**src/rtl/pipe_pkg.sv**
```systemverilog
// Shared pipeline constants used by the execute, data-memory and write-back stages.
package pipe_pkg;

  localparam int unsigned DATA_W = 8;
  localparam int unsigned ADDR_W = 5;
  localparam int unsigned NREG   = 2 ** ADDR_W;

  localparam logic [ADDR_W-1:0] REG_ZERO  = '0;
  localparam logic [DATA_W-1:0] DATA_ZERO = '0;

  // True when a write-back to waddr targets raddr (R0 never counts as a write).
  function automatic logic wr_hits(input logic [ADDR_W-1:0] waddr,
                                   input logic [ADDR_W-1:0] raddr);
    return (waddr != REG_ZERO) && (waddr == raddr);
  endfunction

endpackage

```
**src/rtl/reg_bank_wb_if.sv**
```systemverilog
// Bus between the data-memory/decode side and the write-back register bank.
interface reg_bank_wb_if;
  import pipe_pkg::*;

  logic [DATA_W-1:0] mux_ans_dm;
  logic [ADDR_W-1:0] RW_dm;
  logic [ADDR_W-1:0] RA;
  logic [ADDR_W-1:0] RB;
  logic              stall;
  logic [DATA_W-1:0] A;
  logic [DATA_W-1:0] B;
  logic [DATA_W-1:0] ans_wb;
  logic [ADDR_W-1:0] RW_wb;

  modport master (
    output mux_ans_dm, RW_dm, RA, RB, stall,
    input  A, B, ans_wb, RW_wb
  );

  modport slave (
    input  mux_ans_dm, RW_dm, RA, RB, stall,
    output A, B, ans_wb, RW_wb
  );

endinterface

```
**src/rtl/reg_bank_read_port.sv**
```systemverilog
// One registered read port: address hold under stall, zero/bypass mux, output register.
module reg_bank_read_port
  import pipe_pkg::*;
(
  input  logic              clk,
  input  logic              reset,
  input  logic [ADDR_W-1:0] raddr,
  input  logic              stall,
  input  logic [ADDR_W-1:0] waddr,
  input  logic [DATA_W-1:0] wdata,
  output logic [ADDR_W-1:0] sel_addr,
  input  logic [DATA_W-1:0] bank_data,
  output logic [DATA_W-1:0] rdata
);

  logic [ADDR_W-1:0] held_q;
  logic [DATA_W-1:0] data_q, data_d;
  logic              wr_hit;

  assign sel_addr = stall ? held_q : raddr;
  assign wr_hit   = wr_hits(waddr, sel_addr);

  // Under stall the output only moves when the held register is rewritten, so it
  // never goes stale while decode is frozen.
  always_comb begin
    data_d = data_q;
    if (stall) begin
      if (wr_hit) data_d = wdata;
    end else if (sel_addr == REG_ZERO) begin
      data_d = DATA_ZERO;
    end else if (wr_hit) begin
      data_d = wdata;
    end else begin
      data_d = bank_data;
    end
  end

  always_ff @(posedge clk) begin
    if (reset) begin
      held_q <= REG_ZERO;
      data_q <= DATA_ZERO;
    end else begin
      held_q <= sel_addr;
      data_q <= data_d;
    end
  end

  assign rdata = data_q;

endmodule

```
**src/rtl/reg_bank_wb.sv**
```systemverilog
// Write-back stage: 32x8 register bank, two bypassed read ports, commit echo.
module reg_bank_wb
  import pipe_pkg::*;
(
  input  logic         clk,
  input  logic         reset,
  reg_bank_wb_if.slave bus
);

  logic [DATA_W-1:0] bank_q [NREG];
  logic [DATA_W-1:0] ans_q;
  logic [ADDR_W-1:0] rw_q;
  logic [ADDR_W-1:0] sel_a, sel_b;
  logic [DATA_W-1:0] rdata_a, rdata_b;

  // R0 is never written, so it stays at its reset value of zero.
  always_ff @(posedge clk) begin
    if (reset) begin
      for (int i = 0; i < NREG; i++) bank_q[i] <= DATA_ZERO;
    end else if (bus.RW_dm != REG_ZERO) begin
      bank_q[bus.RW_dm] <= bus.mux_ans_dm;
    end
  end

  always_ff @(posedge clk) begin
    if (reset) begin
      ans_q <= DATA_ZERO;
      rw_q  <= REG_ZERO;
    end else begin
      ans_q <= bus.mux_ans_dm;
      rw_q  <= bus.RW_dm;
    end
  end

  reg_bank_read_port u_port_a (
    .clk       (clk),
    .reset     (reset),
    .raddr     (bus.RA),
    .stall     (bus.stall),
    .waddr     (bus.RW_dm),
    .wdata     (bus.mux_ans_dm),
    .sel_addr  (sel_a),
    .bank_data (bank_q[sel_a]),
    .rdata     (rdata_a)
  );

  reg_bank_read_port u_port_b (
    .clk       (clk),
    .reset     (reset),
    .raddr     (bus.RB),
    .stall     (bus.stall),
    .waddr     (bus.RW_dm),
    .wdata     (bus.mux_ans_dm),
    .sel_addr  (sel_b),
    .bank_data (bank_q[sel_b]),
    .rdata     (rdata_b)
  );

  assign bus.A      = rdata_a;
  assign bus.B      = rdata_b;
  assign bus.ans_wb = ans_q;
  assign bus.RW_wb  = rw_q;

endmodule
```
**src/flat_wrapper.sv**
```systemverilog
// flat-port wrapper written by rule: the top's interface ports become plain ports
module reg_bank_wb_flat import pipe_pkg::*;
  (clk, reset, bus_mux_ans_dm, bus_RW_dm, bus_RA, bus_RB, bus_stall, bus_A, bus_B, bus_ans_wb, bus_RW_wb);
  reg_bank_wb_if bus_i ();
  input  logic clk;
  input  logic reset;
  input wire logic [$bits(bus_i.mux_ans_dm)-1:0] bus_mux_ans_dm;
  input wire logic [$bits(bus_i.RW_dm)-1:0] bus_RW_dm;
  input wire logic [$bits(bus_i.RA)-1:0] bus_RA;
  input wire logic [$bits(bus_i.RB)-1:0] bus_RB;
  input wire logic [$bits(bus_i.stall)-1:0] bus_stall;
  output wire logic [$bits(bus_i.A)-1:0] bus_A;
  output wire logic [$bits(bus_i.B)-1:0] bus_B;
  output wire logic [$bits(bus_i.ans_wb)-1:0] bus_ans_wb;
  output wire logic [$bits(bus_i.RW_wb)-1:0] bus_RW_wb;
  assign bus_i.mux_ans_dm = bus_mux_ans_dm;
  assign bus_i.RW_dm = bus_RW_dm;
  assign bus_i.RA = bus_RA;
  assign bus_i.RB = bus_RB;
  assign bus_i.stall = bus_stall;
  assign bus_A = bus_i.A;
  assign bus_B = bus_i.B;
  assign bus_ans_wb = bus_i.ans_wb;
  assign bus_RW_wb = bus_i.RW_wb;
  reg_bank_wb u_core (.clk(clk), .reset(reset), .bus(bus_i));
endmodule
```
**config.mk**
```make
export PLATFORM = asap7
export DESIGN_NAME = reg_bank_wb_flat
export DESIGN_NICKNAME = d
export VERILOG_FILES = /design/src/rtl/pipe_pkg.sv /design/src/rtl/reg_bank_wb_if.sv /design/src/rtl/reg_bank_read_port.sv /design/src/rtl/reg_bank_wb.sv /design/src/flat_wrapper.sv
export SDC_FILE = /design/constraint.sdc
export NUM_CORES = 1
export LEC_CHECK = 0
export ABC_AREA = 1
export BUFFER_PORTS_ARGS = -buffer_cell BUFx2_ASAP7_75t_R
export CAP_MARGIN = 10
export CORE_ASPECT_RATIO = 1.1
export CORE_MARGIN = 1
export CORE_UTILIZATION = 55
export CORNER = TC
export CTS_CLUSTER_DIAMETER = 15
export DETAILED_ROUTE_END_ITERATION = 16
export GPL_TIMING_DRIVEN = 0
export PLACE_DENSITY = 0.81
export REMOVE_ABC_BUFFERS = 1
export SYNTH_ARGS = -nofsm -noshare
export SYNTH_HDL_FRONTEND = slang
export SYNTH_SLANG_ARGS = --single-unit
```
**constraint.sdc**
```tcl
# times in ps, capacitances in fF
create_clock -name clk -period 550 [get_ports clk]
set_input_delay 27.5 -clock clk [delete_from_list [all_inputs] [get_ports clk]]
set_output_delay 27.5 -clock clk [all_outputs]
set_load 0.5 [all_outputs]
```
Word level (Yosys, flattened, before mapping)
Memories as Yosys holds them, arrays and structs flattened.
Index checks and enable logic that the tools add are counted.
{"block": "totals", "regBits": 39, "ram_bits": 256, "elab_cells": 35, "memories": 1}
{"memory": "u_core.bank_q", "words": 32, "word_bits": 8, "rd": 2, "rd_clocked_by_memory_dff": 0, "write_ports": 32, "line": "reg_bank_wb.sv:10", "rtl": "logic [DATA_W-1:0] bank_q [NREG];"}
{"block": "classes", "eq_ne": 4, "n_mux": 18, "reduce_logical": 6}
{"op": "8-bit 2-to-1 mux", "count": 9}
{"op": "5-bit 2-to-1 mux", "count": 3}
{"op": "5-bit equality test", "count": 2}
{"op": "5-bit zero test", "count": 2}
{"op": "8-bit OR reduction", "count": 1}
{"op": "1-bit 2-to-1 mux", "count": 6}
{"op": "5-bit nonzero test", "count": 1}
{"op": "2-bit by 1-bit inequality test with 1-bit output, second input constant", "count": 2}
{"op": "1-bit logical AND", "count": 2}

Longest topological paths before layout
Gate-level depths: netlist of the first run.
{"block": "depth", "ltp_word": 6, "depth_mapped": 14}

Modules after synthesis
A second synthesis of the first run with hierarchy kept.
{"block": "hier_totals", "hier_cells": 2308, "hier_area_um2": 281.758}
{"mod": "reg_bank_wb", "instances": 1, "cells_each": 1986, "area_per_inst_um2": 245.513, "seq_area_each_um2": 76.108}
{"mod": "reg_bank_read_port", "instances": 2, "cells_each": 161, "area_per_inst_um2": 18.123, "seq_area_each_um2": 3.791}

Least setup slack after synthesis of the first run
Ideal clock, no wire load.
{"block": "synth_timing", "path_kind": "reg-to-reg", "from": "register u_core.u_port_a.held_q[0]", "to": "register u_core.u_port_a.data_q[5] (netlist: u_core.u_port_a.rdata[5])", "arrival_ps": 293.3, "required_time_ps": 529.1, "slack_ps": 235.8, "path_stages_with_launch": 12, "path_buffers": 2, "period_less_slack_ps": 314.2, "cell_sequence": "DFFHQNx1 -> AND2x2 -> NOR2x1 -> BUFx3 -> BUFx2 -> OA21x2 -> OAI21x1 -> AOI21x1 -> OAI21x1 -> NAND2x1 -> NAND2x1 -> AOI21x1"}
{"block": "synth_via", "elab_chain_len": 6}
{"element": "start: declaration", "line": "reg_bank_read_port.sv:16", "rtl": "logic [ADDR_W-1:0] held_q;"}
{"element": "start signal: assignment", "line": "reg_bank_read_port.sv:43", "rtl": "held_q <= sel_addr;"}
{"element": "5-bit 2-to-1 mux (*)", "line": "reg_bank_read_port.sv:20", "rtl": "assign sel_addr = stall ? held_q : raddr;"}
{"element": "branches (longest 5 deep; another with memory 32 x 8 bit)"}
{"element": "end signal: assignment", "line": "reg_bank_read_port.sv:44", "rtl": "data_q <= data_d;"}
{"element": "end: declaration", "line": "reg_bank_read_port.sv:17", "rtl": "logic [DATA_W-1:0] data_q, data_d;"}
Every way passes the cells marked *.
A chain may end at the register's enable or synchronous reset.

Final worst setup path of the first run
Ends and elaborated chain as after synthesis.

==> results.json, run 1 <==
{
  "setup_viol": 0,
  "htreeDepth": 1,
  "hold_viol_final": 0,
  "peakVddDrop_mv": 3.49,
  "slew_headroom_pct": 16.6,
  "wl_per_cell_um": 2.89,
  "p_comb_share_pct": 22.3,
  "clkLatencyLatePin_ps": 88,
  "area_growth_syn_to_layout_pct": 6.04,
  "crit_start": "u_core.u_port_a.held_q[0]",
  "rsz0062_at_grt": "no",
  "rows": 83,
  "final_layout_size_suffix_gt1_share_pct": 12.4,
  "seq_area_frac_synth_pct": 32.8,
  "vias": 19968,
  "first_pass_iters": 4,
  "status": "complete, no violations",
  "grt_overflow_total": 0,
  "drv_slew": 0,
  "coreArea_um2": 460,
  "fin_skew_ps": 8.89,
  "period_needed_ps": 533,
  "routed_via_density": 8.84,
  "critPathKind": "flip-flop to flip-flop",
  "power_density_mw_per_mm2": 5310,
  "start_util_pct": 55.6,
  "pwr-share-seq_pct": 44.6,
  "clk_pin_slew_worst_paths_ps": 19,
  "grt_max_degree": 37,
  "drtIter0Drc": 445,
  "dp_hpwl_um": 4520,
  "synth_top_area_share_pct": 32.8,
  "tightest_slew_ps": 267,
  "route.detailed.drc": 0,
  "crit_path_max_incr_delay_ps": 94,
  "cts_buffers": 17,
  "fillCellCount": 2149,
  "crit_slowest_cell": "AND2x2",
  "timing.rr.start": "u_core.u_port_a.held_q[0]",
  "cp.required_ps": 622,
  "die-area_um2": 555,
  "setup.worst_path.end_class": "flip-flop",
  "ys_ff_latch": 287,
  "grt_pass1_vias": 17549,
  "dpl_worst_slack_ps": -154,
  "cap_viol_max_count": 0,
  "intPower_uw": 996,
  "cts_root_buffer": "BUFx8",
  "wl_m3_um": 3300,
  "io_buffers": 54,
  "gp_congestion": 0.579,
  "drtAntennaViolNets": 0,
  "crit_fanout": 28,
  "arrival_ps": 604,
  "antenna_cells": 0,
  "cts_tree": "built",
  "synth.area.top_cells": "DFFHQNx1 33%, AOI21x1 12%, AO32x1 11%",
  "worstPathCellList": "AND2x2, NOR2x1, BUFx6f, BUFx6f, AND2x2, AOI22x1, AOI21x1, NOR3x1, NAND2x1, NAND2x1, AOI21x1",
  "track_usage_pct": 13.9,
  "post-route-util_pct": 58.9,
  "synth.distinct_cells": 29,
  "leakage_uw": 0.233,
  "grt_pass1_wl_um": 9800,
  "min_from": "bus_RW_dm[0]",
  "critPathTopFamily": "simple AND/OR/NAND/NOR gates",
  "clkSinkCount": 287,
  "die_height_um": 24.6,
  "wl_m4_um": 1100,
  "wl_um": 6530,
  "fp.dieW_um": 22.6,
  "timing.final.crit_share_pct": 96.8,
  "timing.critical_path.buf_inv": 2,
  "syn_area_um2": 256,
  "p_switching_uw": 442,
  "power.share.clock_pct": 33.1,
  "nNetsFinal": 2108,
  "ys_warn_count": 1,
  "hp-class": "input port to flip-flop",
  "start_kind": "flip-flop",
  "synth_cells": 2122,
  "yosys.area.top_type": "DFFHQNx1",
  "boundaryPins": 55,
  "layout_setup_ws_ps": 17.4,
  "fmax_mhz": 1880,
  "swShare_pct": 30.7,
  "m2Wirelength_um": 1960,
  "synth_area_per_cell_um2": 0.120,
  "cts_buffer_depth": 3
}
==> synthesized netlist by cell type (all sizes together) <==
cell	n
AND2	12
AOI211	1
NOR3	16
NOR2	122
NAND2	292
INV	310
BUF	194
OAI21	163
AOI22	21
AND3	14
OA21	56
DFFHQN	287
NAND3	22
OAI22	13
AO32	240
XOR2	9
OR3	8
AO21	86
AOI21	256
==> state kept, by name, summed over array words and instances, names as in the netlist <==
register,flops
u_core.bank_q,248
u_core.bus.RW_wb,5
u_core.bus.ans_wb,8
u_core.u_port_a.held_q,5
u_core.u_port_a.rdata,8
u_core.u_port_b.held_q,5
u_core.u_port_b.rdata,8
==> final cells by class <==
cell class	instances	area [µm²]	share of cell area, %
multi-input combinational	1332	143	52.7
clock inverter	5	0.671	0.248
clock buffer	24	6.43	2.37
inverter	310	13.7	5.05
timing repair buffer	134	18.8	6.95
sequential	287	83.7	30.9
tap	166	4.84	1.79
==> final timing paths <==
path,slack [ps],end,cells past startpoint
worst max register to register,17,u_core.u_port_a.rdata[5],11
worst max-delay path,17,u_core.u_port_a.rdata[5],11
worst min-delay path,0.8,u_core.bus.RW_wb[0],4
worst min register to register,52,u_core.bank_q[4][6],1
==> kinds of logic after synthesis <==
group | synth area share [%]
buffers and inverters | 11.5
DFF | 32.8
xor gates and xnor gates | 0.571
and+or+nand+nor | 18.0
AOI/OAI and AO/OA | 37.3
==> worst min-delay path, delay by kind of cell <==
family	cells	cell delay, ps
and+or+nand+nor	1	15
buffers and inverters	3	58
==> per-stage QoR <==
stage	TNS [ps]	power (µW)	area, µm²	hold WS, ps	std cells
after floorplan	-4340	870	240	22.2	1928
after global placement	-53208	943	249	51.5	2148
after detailed placement	-1730	976	263	51.7	2218
after CTS	0	1430	270	0.894	2253
after global routing	0	1460	271	0.970	2258
final	0	1440	271	0.791	2258
==> power by group through the flow <==
stage / sequential, µW / clock (µW) / combinational [µW]
final: 642 / 476 / 320
after global routing: 641 / 492 / 329
after CTS: 643 / 475 / 315
after detailed placement: 663 / 0 / 313
after global placement: 663 / 0 / 280
after floorplan: 663 / 0 / 207
==> per-layer routing <==
metal	global-route usage (%)	vias to the layer above	share of wire [%]
M1	-	7200	-
M2	32.1	10728	30
M3	29.6	1907	50
M4	2.95	125	17
M5	2.41	6	2.6
M6	0	2	0.015
M7	0.0904	-	0.061
==> layout by cell type (no fill, tap or decap), types with 56 or more instances in the layout <==
cell      count
BUFx2        61
DFFHQNx1    287
INVx1       303
AOI21x1     256
AO21x1       86
AO32x1      240
NOR2x1      114
OA21x2       56
NAND2x1     288
OAI21x1     163
==> timing repair <==
action,4_1_cts,5_1_grt
hold buffers,5,0
endpoints found under the hold margin,5,0
cloned,1,0
setup buffers,0,5
resized for setup,2,1
pin swaps,1,2
setup endpoints to repair,8,15
No activity file was read; power rests on OpenSTA's default activity.
==> inputs of run 2 (changes only) <==
Settings changed: ABC_AREA 1 to default.
==> run 2 against run 1 <==
Compared with the run above:
- final cell count down 11%
- combinational power down 11%
- first-iteration DRC count up 61%
- critical path type unchanged
- core utilization down 1.9 points
- highest routed layer unchanged
==> results.json, run 2 <==
{
  "status": "complete, no violations",
  "ys_ff_latch": 287,
  "fmax_mhz": 1840,
  "setup.worst_path.end_class": "flip-flop",
  "die-area_um2": 533,
  "fin_hold_ws_ps": 5.86,
  "area_growth_syn_to_layout_pct": 2.15,
  "regMostFlops": "u_core.bank_q",
  "rows": 81,
  "clkSinkCount": 287,
  "fp.dieW_um": 22.1,
  "start_util_pct": 55.8,
  "synthArstFlopShare_pct": 0,
  "peakVddDrop_mv": 3.66,
  "yosys-top-cells-count": "287 x DFFHQNx1, 263 x AO21x1, 229 x OA21x2",
  "seq_area_frac_synth_pct": 34.2,
  "routed_via_density": 9.75,
  "dpl_worst_slack_ps": -191,
  "ys_warn_count": 1,
  "synth_ff_type": "DFFHQNx1",
  "final_layout_size_suffix_gt1_share_pct": 31.4,
  "hp-class": "input port to flip-flop",
  "syn_area_um2": 245,
  "slew_headroom_pct": 7.45,
  "track_usage_pct": 14.5,
  "cap_viol_max_count": 0,
  "crit_fanout": 32,
  "cts_tree": "built",
  "io_buffers": 54,
  "timing.final.crit_share_pct": 98.9,
  "arrival_ps": 621,
  "fillCellCount": 2134,
  "cts_buffers": 18,
  "tightest_slew_ps": 296,
  "cts_root_buffer": "BUFx8",
  "largest_reg_flops": 248,
  "drtAntennaViolNets": 0,
  "synth.area.top_cells": "DFFHQNx1 34%, OA21x2 9.6%, AO21x1 9.4%",
  "layout_setup_ws_ps": 6.07,
  "gp_congestion": 0.634,
  "drtIter0Drc": 718,
  "coreArea_um2": 438,
  "critPathKind": "flip-flop to flip-flop",
  "yosys.area.top_type": "DFFHQNx1",
  "route.detailed.drc": 0,
  "wl_um": 6680,
  "clk_pin_slew_worst_paths_ps": 19,
  "period_needed_ps": 544,
  "grt_overflow_total": 0,
  "start_kind": "flip-flop",
  "final_common_cell": "DFFHQNx1",
  "htreeDepth": 1,
  "power_density_mw_per_mm2": 5760,
  "dp_hpwl_um": 4170,
  "antenna_cells": 0,
  "hold_viol_final": 0,
  "synth_cells": 1941,
  "clkLatencyLatePin_ps": 91,
  "cp.required_ps": 627,
  "drv_slew": 0,
  "cts_buffer_depth": 3,
  "wl_per_cell_um": 3.31,
  "layout_common_cells": "287 x DFFHQNx1, 262 x AO21x1, 229 x OA21x2",
  "boundaryPins": 55,
  "setup_tns_ps": 0,
  "nNetsFinal": 1870,
  "setup_viol": 0,
  "grt_pass1_wl_um": 9700,
  "first_pass_iters": 4,
  "fin_skew_ps": 9.43,
  "leakage_uw": 0.235,
  "dp.cells": 1972,
  "synth_most_common_cell": "DFFHQNx1",
  "vias": 19660,
  "synth.distinct_cells": 44,
  "die_height_um": 24.1,
  "grt_max_degree": 77,
  "final_cell_count_no_fill": 2017,
  "post-route-util_pct": 57.0,
  "synth_top_area_share_pct": 34.2,
  "synth_area_per_cell_um2": 0.126,
  "grt_pass1_vias": 16746,
  "postCtsSetupBuffers": 0,
  "rsz0062_at_grt": "no"
}
-- run 2: cell types whose count changed after synthesis, sizes merged, moves of 49 or more --
cell,delta
INV,-169
OA21,+173
AOI21,-242
OR3,+112
NAND2,-225
OA211,+70
AO32,-216
AND2,+49
AO21,+177
AND3,+55
NOR2,-110
-- run 2: critical path, stage by stage, from the launching register on --
cell and delay [ps]:
DFFHQNx1 91, NAND2x2 65, NAND2x2 99, BUFx16f 48, XNOR2x2 42, AND3x1 38, NAND3x1 56, AND2x4 38
AOI221x1 18
-- run 2: metrics by stage --
step / total power (µW) / instance area (µm²)
after floorplan: 867 / 229
after global placement: 951 / 238
after detailed placement: 955 / 241
after CTS: 1430 / 250
after global routing: 1460 / 250
final: 1440 / 250
-- run 2: layout make-up --
| cell class | count | area [µm²] | area share [%] |
|---|---|---|---|
| clock buffer | 28 | 7.03 | 2.81 |
| clock inverter | 3 | 0.277 | 0.111 |
| inverter | 141 | 6.23 | 2.49 |
| multi-input combinational | 1320 | 140 | 56.0 |
| sequential | 287 | 83.7 | 33.5 |
| tap | 162 | 4.72 | 1.89 |
| timing repair buffer | 76 | 8.08 | 3.23 |
-- run 2: kinds of logic (layout without fill, tap and decap cells) --
| logic type | after synthesis | count (layout) | synth area share (%) |
|---|---|---|---|
| flip-flops | 287 | 287 | 34.2 |
| XOR/XNOR | 3 | 3 | 0.209 |
| AO/OA/AOI/OAI | 917 | 917 | 41.8 |
| buffers and inverters | 336 | 248 | 8.74 |
| AND/OR/NAND/NOR | 398 | 400 | 15.1 |
-- run 2: worst paths after layout --
path	start	to	slack, ps	cells past startpoint
max	u_core.u_port_a.held_q[0]	u_core.u_port_a.rdata[6]	6	8
min	bus_RB[1]	u_core.u_port_b.held_q[1]	6	3
max reg2reg	u_core.u_port_a.held_q[0]	u_core.u_port_a.rdata[6]	6	8
min reg2reg	u_core.bank_q[24][5]	u_core.bank_q[24][5]	68	2
-- run 2: timing repair --
item,in CTS,in global routing
gates resized for setup,2,1
endpoints found under the hold margin,10,0
pin swaps,2,0
setup endpoints to repair,16,1
hold buffers,12,0
gates cloned,2,0
-- run 2: routing by layer --
metal  track usage, %  up-vias  routed length, µm
M7              0.105        -                  3
M6             0.0233        3                 12
M5               3.43       15                249
M4               4.64      238               1140
M3               29.8     1957               3250
M2               32.9    10591               2030
M1                  -     6856                  -
-- run 2: power breakdown --
group | internal (µW) | switching (µW)
sequential | 642 | 15.0
combinational | 122 | 164
clock | 268 | 228
